$ cat config.mk
export PLATFORM = asap7
export DESIGN_NAME = hit_detector_flat
export DESIGN_NICKNAME = d
export VERILOG_FILES = /design/src/rtl/hit_detector_if.sv /design/src/rtl/hit_detector.sv /design/src/flat_wrapper.sv
export SDC_FILE = /design/constraint.sdc
export NUM_CORES = 1
export LEC_CHECK = 0
export CAP_MARGIN = 20
export CORE_MARGIN = 1.2
export CORE_UTILIZATION = 40
export CORNER = BC
export CTS_CLUSTER_SIZE = 30
export DETAILED_ROUTE_END_ITERATION = 12
export DONT_BUFFER_PORTS = 1
export PLACE_DENSITY = 0.66
export SLEW_MARGIN = 5
export SYNTH_ARGS = -nofsm -noshare
export SYNTH_HDL_FRONTEND = slang
export SYNTH_SLANG_ARGS = --single-unit
$ cat constraint.sdc
# times in ps, capacitances in fF
create_clock -name clk -period 410 [get_ports clk]
set_clock_uncertainty 20 [all_clocks]
set_input_delay 82 -clock clk [delete_from_list [all_inputs] [get_ports clk]]
set_output_delay 82 -clock clk [all_outputs]
set_load 1 [all_outputs]
$ cat src/rtl/hit_detector_if.sv
// Purpose: groups the hit detector's frame/pixel inputs and status outputs into one bundle.
// Latency: none, wires only.
// Backpressure: none; every signal is sampled or driven every clk.
// Signals: startOfFrame, playerDR, obstacleDR, restart (towards the detector);
//          collision, livesLeft[3:0], invulnerable, gameOver (from the detector).
// Modports: master drives the inputs and observes status; slave is the detector side.
interface hit_detector_if;
  logic       startOfFrame;
  logic       playerDR;
  logic       obstacleDR;
  logic       restart;
  logic       collision;
  logic [3:0] livesLeft;
  logic       invulnerable;
  logic       gameOver;

  modport master (
    output startOfFrame, playerDR, obstacleDR, restart,
    input  collision, livesLeft, invulnerable, gameOver
  );

  modport slave (
    input  startOfFrame, playerDR, obstacleDR, restart,
    output collision, livesLeft, invulnerable, gameOver
  );
endinterface

$ cat src/rtl/hit_detector.sv
// Purpose: per-frame player/obstacle overlap arbiter with lives, cooldown and game-over tracking.
// Latency: overlap in frame N gives a one-clk collision pulse 1 clk after frame N+1's startOfFrame.
// Backpressure: none; inputs are consumed every clk and outputs are always valid.
// Ports: clk, resetN (async, active-low); bus (hit_detector_if.slave):
//   in  startOfFrame, playerDR, obstacleDR, restart (sync clear)
//   out collision, livesLeft[3:0], invulnerable, gameOver
// Optional build macro HIT_PIXEL_THRESHOLD_EN: replaces the 1-bit overlap flag by a
// saturating 12-bit overlap counter compared against PIXEL_THRESHOLD.
module hit_detector #(
  parameter int COOLDOWN_FRAMES = 30,
  parameter int MAX_LIVES       = 3,
  parameter int PIXEL_THRESHOLD = 8
) (
  input  logic           clk,
  input  logic           resetN,
  hit_detector_if.slave  bus
);

  typedef enum logic [1:0] {
    ST_ARMED    = 2'd0,
    ST_HIT      = 2'd1,
    ST_COOLDOWN = 2'd2,
    ST_GAMEOVER = 2'd3
  } state_e;

  localparam logic [3:0] LIVES_INIT = 4'(MAX_LIVES);
  localparam logic [7:0] COOL_INIT  = 8'(COOLDOWN_FRAMES);

  state_e     state_q, state_d;
  logic [3:0] lives_q, lives_d;
  logic [7:0] cool_q,  cool_d;

  logic overlap;
  logic sof;
  logic cool_done;
  logic accum_en;
  logic hit_pending;

  assign sof     = bus.startOfFrame;
  assign overlap = bus.playerDR & bus.obstacleDR;

  // The frame pulse that empties the cooldown counter also re-arms accumulation,
  // so an overlap on that very cycle already counts toward the new frame.
  assign cool_done = (state_q == ST_COOLDOWN) && sof && (cool_q <= 8'd1);
  assign accum_en  = (state_q == ST_ARMED) || cool_done;

`ifdef HIT_PIXEL_THRESHOLD_EN
  localparam logic [11:0] THRESH = 12'(PIXEL_THRESHOLD);

  logic [11:0] ovl_cnt_q, ovl_cnt_d;

  // Evaluation uses the count from before this cycle; the count restarts at
  // this cycle's overlap when a frame begins.
  assign hit_pending = (ovl_cnt_q >= THRESH);

  always_comb begin
    ovl_cnt_d = ovl_cnt_q;
    if (bus.restart) begin
      ovl_cnt_d = 12'd0;
    end else if (sof) begin
      ovl_cnt_d = {11'd0, accum_en & overlap};
    end else if (accum_en && overlap && (ovl_cnt_q != 12'hFFF)) begin
      ovl_cnt_d = ovl_cnt_q + 12'd1;
    end
  end

  always_ff @(posedge clk or negedge resetN) begin
    if (!resetN) begin
      ovl_cnt_q <= 12'd0;
    end else begin
      ovl_cnt_q <= ovl_cnt_d;
    end
  end
`else
  logic ovl_flag_q, ovl_flag_d;

  // Any overlapping pixel is a hit; legal thresholds are >= 1, so the
  // comparison below is constant-true and only documents the equivalence.
  assign hit_pending = ovl_flag_q && (PIXEL_THRESHOLD > 0);

  always_comb begin
    ovl_flag_d = ovl_flag_q;
    if (bus.restart) begin
      ovl_flag_d = 1'b0;
    end else if (sof) begin
      ovl_flag_d = accum_en & overlap;
    end else if (accum_en && overlap) begin
      ovl_flag_d = 1'b1;
    end
  end

  always_ff @(posedge clk or negedge resetN) begin
    if (!resetN) begin
      ovl_flag_q <= 1'b0;
    end else begin
      ovl_flag_q <= ovl_flag_d;
    end
  end
`endif

  // State register
  always_ff @(posedge clk or negedge resetN) begin
    if (!resetN) begin
      state_q <= ST_ARMED;
      lives_q <= LIVES_INIT;
      cool_q  <= 8'd0;
    end else begin
      state_q <= state_d;
      lives_q <= lives_d;
      cool_q  <= cool_d;
    end
  end

  // Next-state logic
  always_comb begin
    state_d = state_q;
    lives_d = lives_q;
    cool_d  = cool_q;
    if (bus.restart) begin
      state_d = ST_ARMED;
      lives_d = LIVES_INIT;
      cool_d  = 8'd0;
    end else begin
      case (state_q)
        ST_ARMED: begin
          if (sof && hit_pending && (lives_q != 4'd0)) begin
            state_d = ST_HIT;
            lives_d = lives_q - 4'd1;
          end
        end
        ST_HIT: begin
          // lives_q already holds the decremented count here.
          if (lives_q == 4'd0) begin
            state_d = ST_GAMEOVER;
          end else if (COOLDOWN_FRAMES == 0) begin
            state_d = ST_ARMED;
          end else begin
            state_d = ST_COOLDOWN;
            cool_d  = COOL_INIT;
          end
        end
        ST_COOLDOWN: begin
          if (cool_done) begin
            state_d = ST_ARMED;
            cool_d  = 8'd0;
          end else if (sof) begin
            cool_d = cool_q - 8'd1;
          end
        end
        ST_GAMEOVER: begin
          state_d = ST_GAMEOVER;
        end
        default: begin
          state_d = ST_ARMED;
        end
      endcase
    end
  end

  // Output logic
  always_comb begin
    bus.collision    = (state_q == ST_HIT);
    bus.invulnerable = (state_q == ST_COOLDOWN);
    bus.gameOver     = (state_q == ST_GAMEOVER);
    bus.livesLeft    = lives_q;
  end

endmodule

$ cat src/flat_wrapper.sv
// flat-port wrapper written by rule: the top's interface ports become plain ports
module hit_detector_flat 
#(
  parameter int COOLDOWN_FRAMES = 30,
  parameter int MAX_LIVES       = 3,
  parameter int PIXEL_THRESHOLD = 8
)
  (clk, resetN, bus_startOfFrame, bus_playerDR, bus_obstacleDR, bus_restart, bus_collision, bus_livesLeft, bus_invulnerable, bus_gameOver);
  hit_detector_if bus_i ();
  input  logic clk;
  input  logic resetN;
  input wire logic [$bits(bus_i.startOfFrame)-1:0] bus_startOfFrame;
  input wire logic [$bits(bus_i.playerDR)-1:0] bus_playerDR;
  input wire logic [$bits(bus_i.obstacleDR)-1:0] bus_obstacleDR;
  input wire logic [$bits(bus_i.restart)-1:0] bus_restart;
  output wire logic [$bits(bus_i.collision)-1:0] bus_collision;
  output wire logic [$bits(bus_i.livesLeft)-1:0] bus_livesLeft;
  output wire logic [$bits(bus_i.invulnerable)-1:0] bus_invulnerable;
  output wire logic [$bits(bus_i.gameOver)-1:0] bus_gameOver;
  assign bus_i.startOfFrame = bus_startOfFrame;
  assign bus_i.playerDR = bus_playerDR;
  assign bus_i.obstacleDR = bus_obstacleDR;
  assign bus_i.restart = bus_restart;
  assign bus_collision = bus_i.collision;
  assign bus_livesLeft = bus_i.livesLeft;
  assign bus_invulnerable = bus_i.invulnerable;
  assign bus_gameOver = bus_i.gameOver;
  hit_detector #(.COOLDOWN_FRAMES(COOLDOWN_FRAMES), .MAX_LIVES(MAX_LIVES), .PIXEL_THRESHOLD(PIXEL_THRESHOLD)) u_core (.clk(clk), .resetN(resetN), .bus(bus_i));
endmodule
==> metrics list, run 1 <==
- The flow ran to the end, and the final reports show no timing, DRC or antenna violations.
- Clock latency on the worst-skew pair: between 30 and 40 ps
- Data arrives at the worst endpoint at between 100 and 150 ps.
* Worst-path cell with the longest stage delay: DFFASRHQNx1
* Sum of internal, switching and leakage power: 0.0973 mW
- Clock tree buffer depth: 2
- Sorting the synthesized cells by area gives the leading types as DFFASRHQNx1, AO21x1, OAI21x1.
* Worst hold slack across all endpoints: between 8 and 9 ps
- Of all nets on the critical path, the largest fanout is 6.
- Dividing the synthesized area by the synthesized cell count gives about 0.14 µm².
- Dividing the detail-routed via count by the number of cells gives slightly below 6.
- Post-CTS Setup Repair Bufs: 0
- Clock period minus final worst setup slack: 243 ps
- Worst relative slew slack: 0.827
* Total Negative Setup Slacks: 0 ps
- DP Wirelength: approximately 180 µm
* Weighted congestion reported at the end of routability-driven placement: 0.482
- Number of nets in the layout: 117
- Buffer cell driving the clock tree root: BUFx2
- Final hold viol count: 0
- The share of synthesized area in the top cell type comes to 0.437.
- Post-CTS repair changed the size of 0 cells.
- Setup violations remaining at the end of the flow were counted as 0.
- The number of buffers and inverters on the critical path is 1.
- Post-Place Worst Slack: about 190 ps
- Buffers placed on the I/O ports in this run total 0.
- After filler insertion, the fill cell instance count of the layout stands at 164.
* CTS tree: built
- Fraction of layout instances using a drive strength above 1: 0.191
- TritonCTS created 3 clock buffers.
* Clock-pin slew of the registers on the worst-case setup and hold paths: 19 ps
- Max-cap check violation count: 0
* Path category of the worst min-delay check: input pin to asynchronous set/reset pin
* Reg2Reg Capture Point: u_core.bus.livesLeft[2]
- Element type at the critical path end: output port
* Area of the die: 65.7 µm²
* Unrepaired setup endpoints after global routing: false
- Cell breakdown of the critical path: INVx1 -> AND2x2
- Reg2reg path depth: 5
- Count of state elements after synthesis: 15
- Pin count of the biggest net entering global routing: 16
- The placed instances occupy a cell area of 14.6 µm².
- The finished cells cover 14.9 µm².
- By startpoint and endpoint, the worst setup path is classified as flop to output port.
- Highest Clock Rate: 4.12 GHz
- CTS sink cnt: 15
- Kind of cell adding the most delay to the critical path: flip-flops
- For this design, the CTS-stage hold fixing added 0 buffers.
- Of the synthesized area, sequential elements account for 0.437.
- In this run the vertical extent of the chip is ~8.1 µm.
* Worst reg2reg path startpoint: u_core.state_q[1]
* Worst vdd ir: 2.16 mV
- WP depth: 2
* Setup WS post-layout: 167 ps
- Part of the cycle the worst path needs: 0.592
- Synth Cell Area: 13.0 µm²
* First-pass iteration count of the detailed router: 4
- Drt total wl: around 230 µm
* Final routed DRC violation total: 0
- The biggest area contributor in the post-synthesis netlist is DFFASRHQNx1.
- Area grow syn2layout: 14.7%
- Leftover overflow at the end of global routing: 0
- The number of antenna diodes in the final layout is 0.
- In the final layout, the multi-input gates occupy ~6.6 µm².
* Horizontal extent of the die: 8.11 µm
* Vias after detailed routing: ~900
* FF/Latch Area: 5.69 µm²
- Effective utilization at floorplan: 0.429
* I/O pin total: 13
- Total of warnings raised by yosys: 1
- Worst reg2reg setup slack: 200 ps
- After synthesis, the netlist uses 25 different library cells.
- The count of nets left with antenna violations once routing finished came out at 0.
* Final routed wire length divided by cell count: 1.53 µm
* Synthesized netlist cell count: 94
* Pins over their slew limit: 0
- Gr usage total: 0.0441
- Row count: 20
- Data required time at the worst endpoint: slightly above 300 ps
* H-tree level count: 1
- Wire length of the first global-routing pass: 385 µm
- After the first detailed-routing iteration, the DRC count stood at 12.
- Area inside the core boundary: 30.3 µm²
* Static power due to leakage: 6.45 nW
* Via count of the first global-routing pass: 811
- For this design the ratio of total power to cell area is 6510 mW/mm².
- Crit path largest cell delay: 57 ps
* Transition time at the pin with the least slew margin: 55.4 ps
* Critical path launch point type: flop
worst register-to-register path, stage by stage, from the launching register on:
cell         delay [ps]
DFFASRHQNx1          57
INVx1                23
OR4x2                43
NOR3x1               17
XNOR2x2              24
AND2x2               14
flip-flops by register name, indices dropped and copies added (netlist names):
| signal | cells |
|---|---|
| u_core.state_q | 2 |
| u_core.hit_pending | 1 |
| u_core.bus.livesLeft | 4 |
| u_core.cool_q | 8 |
Yosys cell counts:
| library cell | instances |
|---|---|
| OR3x1 | 5 |
| AOI21x1 | 1 |
| AOI211x1 | 1 |
| AND3x1 | 6 |
| BUFx3 | 1 |
| NOR2x1 | 4 |
| BUFx2 | 1 |
| XNOR2x2 | 2 |
| AO21x1 | 11 |
| INVx1 | 12 |
| OR4x2 | 1 |
| AND2x2 | 6 |
| TIEHIx1 | 1 |
| NOR2x2 | 1 |
| AND4x1 | 3 |
| AO32x1 | 2 |
| NAND2x1 | 5 |
| DFFASRHQNx1 | 15 |
| OAI21x1 | 5 |
| AO221x2 | 1 |
| NOR3x1 | 1 |
| OA21x2 | 4 |
| AOI22x1 | 3 |
| AND4x2 | 1 |
| OR2x2 | 1 |
cells by family (layout without fill, tap and decap cells):
group | Yosys count | count (layout) | synth area share
compound gates | 28 | 28 | 0.236
buf+inv | 14 | 16 | 0.0526
flops | 15 | 15 | 0.437
other cells | 1 | 15 | 0.00336
xor+xnor | 2 | 2 | 0.0246
simple gates | 34 | 34 | 0.246
worst max path at each step:
stage	start	endpoint
after floorplan	bus_startOfFrame	u_core.cool_q[5]
after global placement	bus_startOfFrame	u_core.cool_q[5]
after detailed placement	bus_startOfFrame	u_core.cool_q[5]
after CTS	u_core.state_q[1]	bus_invulnerable
after global routing	u_core.state_q[1]	bus_invulnerable
final	u_core.state_q[1]	bus_invulnerable
per-stage QoR:
step / util / instances
after CTS: 0.492 / 150
final: 0.492 / 150
after floorplan: - / 108
after global placement: 0.483 / 146
after detailed placement: 0.483 / 146
after global routing: 0.492 / 150
power breakdown:
part | internal, mW | switching, mW
registers | 0.0415 | 0.00426
clock network | 0.0130 | 0.0170
logic | 0.00965 | 0.0119
layout make-up:
class                      count  share of cell area
multi-input combinational     64               0.442
tie                           15              0.0439
clock buffer                   4              0.0195
tap                           40              0.0781
sequential                    15               0.381
inverter                      12              0.0352
routing by layer:
layer  GRT usage  wire (µm)  part of all wire  vias up
M7             0          0                 0        -
M6             0          0                 0        0
M5        0.0170          9             0.039        0
M4        0.0203         20             0.087        9
M3        0.0783        107              0.47       49
M2         0.102         92              0.40      489
M1             -          -                 -      343
cells in the final DEF (no fill, tap or decap):
cell type and n:
AO21x1 11, AOI21x1 1, AND4x1 3, OR2x2 1, NAND2x1 5, AND3x1 6
XNOR2x2 2, NOR3x1 1, AND2x2 6, AOI22x1 3, OR4x2 1, DFFASRHQNx1 15
BUFx2 4, OAI21x1 5, INVx1 12, NOR2x2 1, AO32x1 2, OA21x2 4
TIEHIx1 15, AO221x2 1, NOR2x1 4, AND4x2 1, OR3x1 5, AOI211x1 1
Note: power is estimated with default switching activity, not from simulation.
==> run 2: changes to the inputs <==
--- a/config.mk
+++ b/config.mk
@@ -12,7 +12,7 @@
 export CTS_CLUSTER_SIZE = 30
 export DETAILED_ROUTE_END_ITERATION = 12
 export DONT_BUFFER_PORTS = 1
-export PLACE_DENSITY = 0.66
+export PLACE_DENSITY = 0.68
 export SLEW_MARGIN = 5
 export SYNTH_ARGS = -nofsm -noshare
 export SYNTH_HDL_FRONTEND = slang
==> constraint.sdc (replaced) <==
# times in ps, capacitances in fF
create_clock -name clk -period 200 [get_ports clk]
set_clock_uncertainty 20 [all_clocks]
set_input_delay 40 -clock clk [delete_from_list [all_inputs] [get_ports clk]]
set_output_delay 40 -clock clk [all_outputs]
set_load 1 [all_outputs]
==> metrics list, run 2 (synthesis gave the netlist of run 1 again) <==
- Result of the run: finished clean (unchanged).
- The via density per instance was 6.00 (was 5.93).
* Crit path largest cell delay: 56 ps (was 57 ps)
* Critical path destination: bus_collision (was bus_invulnerable)
- The overall die area was 65.7 µm² (unchanged).
- The startpoint of the lowest-slack register-to-register path was u_core.state_q[0] (was u_core.state_q[1]).
* Max-cap check violation count: 0 (unchanged)
- The critical path's top delay family was flip-flops (unchanged).
* Final hold viol count: 0 (unchanged)
- The number of I/O pins came to 13 (unchanged).
- The final global-route overflow total was 0 (unchanged).
- The number of nets with antenna violations after detailed routing is 0 (unchanged).
- The largest voltage drop on the vdd net came to 6.39 mV (was 2.16 mV).
* Resized cells post-CTS: 0 (unchanged)
- Horizontal extent of the die: 8.11 µm (unchanged)
* Power density over the cells: 14,700 mW/mm² (was 6510 mW/mm²)
- The initial standard-cell utilization of the core was 0.429 (unchanged).
* Final setup violation count: 0 (unchanged)
- The measured slew at the worst slew-check pin is 54.1 ps (was 55.4 ps).
- First-pass iteration count of the detailed router: 3 (was 4)
* CTS sink cnt: 15 (unchanged)
* Crit path from: u_core.state_q[0] (was u_core.state_q[1])
* Most frequent cells in the layout: DFFASRHQNx1, TIEHIx1, BUFx3, INVx1, AO21x1 (was DFFASRHQNx1, TIEHIx1, INVx1, AO21x1)
* Pins over their slew limit: 0 (unchanged)
- The clock-pin slew reported for the worst setup and hold paths after clock tree synthesis is 20 ps (was 19 ps).
- The critical path class was flop to output port (unchanged).
* Largest fanout of any net on the critical path: 5 (was 6)
- Path category of the worst min-delay check: input pin to flop (was input pin to asynchronous set/reset pin)
- The number of flip-flops under the largest register name is 8 (unchanged).
- The weighted congestion at the end of routability-driven global placement is 0.481 (was 0.482).
- Buffering stage count on the worst path with inverters included: 1 (unchanged)
- The net count of the finished layout came to 136 (was 117).
- The via count came to 1,014 (was 890).
- Buffer cell driving the clock tree root: BUFx2 (unchanged)
- Data required time at the worst endpoint: 140 ps (was 308 ps)
- Worst hold slack across all endpoints: 7.97 ps (was 8.29 ps)
- Area grow syn2layout: 28.0% (was 14.7%)
* Worst relative slew slack: 0.831 (was 0.827)
* Drt total wl: 249 µm (was 229 µm)
- Initial drt markers: 11 (was 12)
- DP Wirelength: 196 µm (was 179 µm)
- Reg2reg path depth: 5 (unchanged)
- Clock period minus final worst setup slack: 191 ps
- The global-route usage over all layers was 0.0513 (was 0.0441).
- Unrepaired setup endpoints after global routing: false (unchanged)
* Biggest register: u_core.cool_q (unchanged)
* Final routed wire length divided by cell count: 1.47 µm (was 1.53 µm)
* Static power due to leakage: 8.41 nW (was 6.45 nW)
- WP depth: 2 (unchanged)
- Element type at the critical path end: output port (unchanged)
* Total Negative Setup Slacks: 0 ps (unchanged)
- Sum of internal, switching and leakage power: 0.245 mW (was 0.0973 mW)
- Fraction of layout instances using a drive strength above 1: 0.310 (was 0.191)
* Pin count of the biggest net entering global routing: 16 (unchanged)
* Clock latency on the worst-skew pair: 32 ps (about the same)
- The worst-case clock buffer depth came to 2 (unchanged).
* Via count of the first global-routing pass: 961 (was 811)
- Wire length of the first global-routing pass: 438 µm (was 385 µm)
* Final routed DRC violation total: 0 (unchanged)
- The count of buffers from port buffering is 0 (unchanged).
* Arrival time worst endpoint: 131 ps (was 141 ps)
- Die H: 8.11 µm (unchanged)
- The cell at the slowest stage of the critical path is DFFASRHQNx1 (unchanged).
* Row count: 20 (unchanged)
- Worst reg2reg setup slack: 9 ps (was 200 ps)
* Part of the cycle the worst path needs: 0.957
* CTS buffer count: 3 (unchanged)
- The endpoint of the lowest-slack register-to-register path is u_core.cool_q[6] (was u_core.bus.livesLeft[2]).
- The startpoint type of the worst setup path is a flop (unchanged).
- Timing would allow up to around 5.2 GHz.
- The number of inserted diodes came to 0 (unchanged).
- The placeable core region came to 30.3 µm² (unchanged).
- Cell breakdown of the critical path: INVx1 -> AND2x2 (unchanged)
- CTS tree: built (unchanged)
- The H-tree depth was 1 (unchanged).
## run 2: changes by cell type in the layout (fill, tap and decap cells not counted)
cell / previous run / this run
BUFx2: 4 / 9
BUFx3: 0 / 13
BUFx12: 0 / 1
## run 2: tightest hold or removal path, delay by kind of cell
kind / cells / cell delay, ps
AND/OR/NAND/NOR: 1 / 6
AO/OA/AOI/OAI: 1 / 16
buffers and inverters: 1 / 12
## run 2: final cells by class
type | count | area, µm²
fillers | 162 | 13.7
multi-input cells | 64 | 6.60
flip-flops and latches | 15 | 5.69
repair buffers | 19 | 1.57
well taps | 40 | 1.17
tie cells | 15 | 0.656
inverters | 12 | 0.525
clock buffers | 4 | 0.452
## run 2: per-stage QoR
stage	setup WS (ps)	utilization	instance area, µm²	std cells
2_1_floorplan	2.91	-	13.6	108
3_3_place_gp	15.8	0.520	15.8	159
3_5_place_dp	14.5	0.520	15.8	159
4_1_cts	1.04	0.545	16.5	167
5_1_grt	2.27	0.550	16.7	169
6_report	8.62	0.550	16.7	169
## run 2: worst min-delay path by stage
stage	slack, ps	depth (start not counted)	start	endpoint
after detailed placement	-1	0	resetN	u_core.bus.livesLeft[1]
after global routing	8	3	bus_startOfFrame	u_core.hit_pending
after CTS	0.02	2	bus_restart	u_core.state_q[0]
after floorplan	-6	0	resetN	u_core.bus.livesLeft[0]
final	8	3	bus_startOfFrame	u_core.hit_pending
after global placement	-0.4	0	resetN	u_core.bus.livesLeft[1]
## run 2: what timing repair did
action / in CTS / in global routing
endpoints found under the hold margin: 24 / 3
setup buffers: 0 / 1
hold buffers: 4 / 2
endpoints found under the setup margin: 0 / 1
## run 2: metal layers
metal / global-route usage / vias up / routed length (µm)
M4: 0.0203 / 9 / 25
M7: 0 / - / 0
M6: 0 / 0 / 0
M5: 0.0189 / 0 / 8
M1: - / 381 / -
M3: 0.0970 / 56 / 118
M2: 0.116 / 568 / 97
## run 2: report_power, final
group / internal (mW) / switching, mW / total [mW] / leakage, nW
combinational: 0.0294 / 0.0350 / 0.0644 / 6.41
clock: 0.0539 / 0.0377 / 0.0916 / 0.359
sequential: 0.0849 / 0.00422 / 0.0891 / 1.64
==> run 3: changes to the inputs <==
--- a/config.mk
+++ b/config.mk
@@ -9,6 +9,7 @@
 export CORE_MARGIN = 1.2
 export CORE_UTILIZATION = 40
 export CORNER = BC
+export CTS_BUF_LIST = BUFx4_ASAP7_75t_R BUFx8_ASAP7_75t_R
 export CTS_CLUSTER_SIZE = 30
 export DETAILED_ROUTE_END_ITERATION = 12
 export DONT_BUFFER_PORTS = 1
==> metrics list, run 3 (synthesis gave the netlist of run 1 again) <==
* Result of the run: finished clean (unchanged)
* Clock period minus final worst setup slack: 193 ps (was 191 ps)
* Crit path kind: flop to flop (was flop to output port)
- The total detailed-routing wirelength came to 259 µm (was 249 µm).
* Initial drt markers: 22 (was 11)
- The count of final max-slew check failures came to 0 (unchanged).
- Vias after detailed routing: 1,047 (was 1,014)
* Most frequent cells in the layout: BUFx3, DFFASRHQNx1, TIEHIx1, INVx1, AO21x1 (was DFFASRHQNx1, TIEHIx1, BUFx3, INVx1, AO21x1)
- The final sum of negative setup slack was 0 ps (unchanged).
- Critical path launch point type: flop (unchanged)
* Clock latency on the worst-skew pair: 37 ps (was 32 ps)
- Wire length of the first global-routing pass: 461 µm (was 438 µm)
- The TritonCTS clock tree was built (unchanged).
* Pin count of the biggest net entering global routing: 11 (was 16)
- The worst setup slack after layout is 6.68 ps (was 8.62 ps).
* CTS buffer count: 3 (unchanged)
- The signed area change from the synthesized netlist to the final layout came to 29.8% (was 28.0%).
- The number of sinks handled by clock tree synthesis is 15 (unchanged).
* Final routed DRC violation total: 0 (unchanged)
* Static power due to leakage: 8.66 nW (was 8.41 nW)
* Data required time at the worst endpoint: 206 ps (was 140 ps)
- The utilization of the core after routing is 0.557 (was 0.550).
* DP Area: 15.8 µm² (unchanged)
- Number of nets in the layout: 140 (was 136)
* DP Wirelength: 196 µm (unchanged)
- Area of the die: 65.7 µm² (unchanged)
- M2 Routed Length: 99 µm (was 97 µm)
- The per-cell routed wire length is 1.50 µm (was 1.47 µm).
- The number of nets with antenna violations after detailed routing was 0 (unchanged).
- Unrepaired setup endpoints after global routing: false (unchanged).
- The cell at the slowest stage of the critical path is DFFASRHQNx1 (unchanged).
- The H-tree depth came to 1 (unchanged).
* Transition time at the pin with the least slew margin: 53.6 ps (was 54.1 ps)
- The weighted congestion at the end of routability-driven global placement is 0.481 (unchanged).
- The arrival time of data at the critical path endpoint is 199 ps (was 131 ps).
- Final hold viol count: 0 (unchanged)
* Part of the cycle the worst path needs: 0.967 (was 0.957)
- Max-cap check violation count: 0 (unchanged)
- M3 wire length: 124 µm (was 118 µm)
* Clock-pin slew of the registers on the worst-case setup and hold paths: 14 ps (was 20 ps)
- Power density over the cells: 13,600 mW/mm² (was 14,700 mW/mm²)
* I/O pin total: 13 (unchanged)
* Effective utilization at floorplan: 0.429 (unchanged)
- Area inside the core boundary: 30.3 µm² (unchanged)
* Post-Place Worst Slack: 14.5 ps (unchanged)
* Fraction of layout instances using a drive strength above 1: 0.331 (was 0.310)
- Via count of the first global-routing pass: 974 (was 961)
* Max reg flops: 8 (unchanged)
- The die width is 8.11 µm (unchanged).
* Worst hold slack across all endpoints: 2.33 ps (was 7.97 ps)
* Element type at the critical path end: flop (was output port)
- The root buffer selected by CTS is BUFx4 (was BUFx2).
* Via-to-Cell Ratio: 6.05 (was 6.00)
* First-pass iteration count of the detailed router: 2 (was 3)
- The routed length on M4 is 26 µm (was 25 µm).
- The path category of the worst min-delay check is input pin to asynchronous set/reset pin (was input pin to flop).
- The maximum clock frequency was 5.17 GHz (was 5.23 GHz).
* Cell breakdown of the critical path: BUFx3 -> NAND2x1 -> OR4x2 -> NOR3x1 -> XNOR2x2 -> AND2x2 (was INVx1 -> AND2x2)
- The largest voltage drop on the vdd net was 6.78 mV (was 6.39 mV).
- The final global-route overflow total is 0 (unchanged).
- The max-slew headroom at the worst pin came to 0.833 (was 0.831).
* Gr usage total: 0.0539 (was 0.0513)
- Resized cells post-CTS: 0 (unchanged)
- The number of inserted diodes came to 0 (unchanged).
- Largest fanout of any net on the critical path: 3 (was 5)
* Die H: 8.11 µm (unchanged)
- The count of endpoints failing setup in the final report was 0 (unchanged).
- The row count is 20 (unchanged).
- Cell area after layout: 16.9 µm² (was 16.7 µm²)
- The count of buffers from port buffering is 0 (unchanged).
* Clock tree buffer depth: 2 (unchanged)
- Biggest register: u_core.cool_q (unchanged)
* Crit path largest cell delay: 48 ps (was 56 ps)
## run 3: cell type report
| class | instances | area [µm²] |
|---|---|---|
| clock buffers | 3 | 0.306 |
| inverters | 12 | 0.525 |
| well taps | 40 | 1.17 |
| fillers | 166 | 13.4 |
| multi-input cells | 64 | 6.60 |
| clock inverters | 1 | 0.0583 |
| repair buffers | 23 | 1.90 |
| tie cells | 15 | 0.656 |
| flip-flops and latches | 15 | 5.69 |
## run 3: path summary, 6_finish.rpt
kind	startpoint	end	slack, ps	cells after the start
worst max-delay path	u_core.state_q[0]	u_core.bus.livesLeft[2]	7	6
worst min-delay path	resetN	u_core.state_q[1]	2	3
worst max register to register	u_core.state_q[0]	u_core.bus.livesLeft[2]	7	6
worst min register to register	u_core.cool_q[7]	u_core.cool_q[7]	21	1
max in group asynchronous	resetN	u_core.cool_q[0]	118	4
min in group clk	bus_startOfFrame	u_core.hit_pending	5	3
## run 3: through the flow
stage                     instances  total power [mW]
after floorplan                 108             0.137
after CTS                       173             0.231
after detailed placement        159             0.150
after global routing            173             0.240
after global placement          159             0.149
final                           173             0.230
## run 3: critical path, delay by kind of cell, from the launching register on
family	cells	cell delay [ps]
xor gates and xnor gates	1	24
DFF	1	48
and+or+nand+nor	4	71
buffers and inverters	1	17
## run 3: repair_timing
item,CTS,global route
setup endpoints to repair,1,0
setup buffers,2,0
hold buffers,8,0
endpoints found under the hold margin,26,0
## run 3: report_power, final
part           switching (mW)  internal (mW)  leakage [nW]
Combinational          0.0356         0.0303          6.76
Clock                  0.0371         0.0375         0.261
Sequential            0.00413         0.0853          1.64
Total                  0.0769          0.153          8.66
## run 3: metal layers
| metal | global-route usage | up-vias | share of wire |
|---|---|---|---|
| M4 | 0.0209 | 11 | 0.10 |
| M7 | 0 | - | 0 |
| M1 | - | 389 | - |
| M2 | 0.120 | 582 | 0.38 |
| M5 | 0.0189 | 0 | 0.031 |
| M6 | 0 | 0 | 0 |
| M3 | 0.104 | 65 | 0.48 |
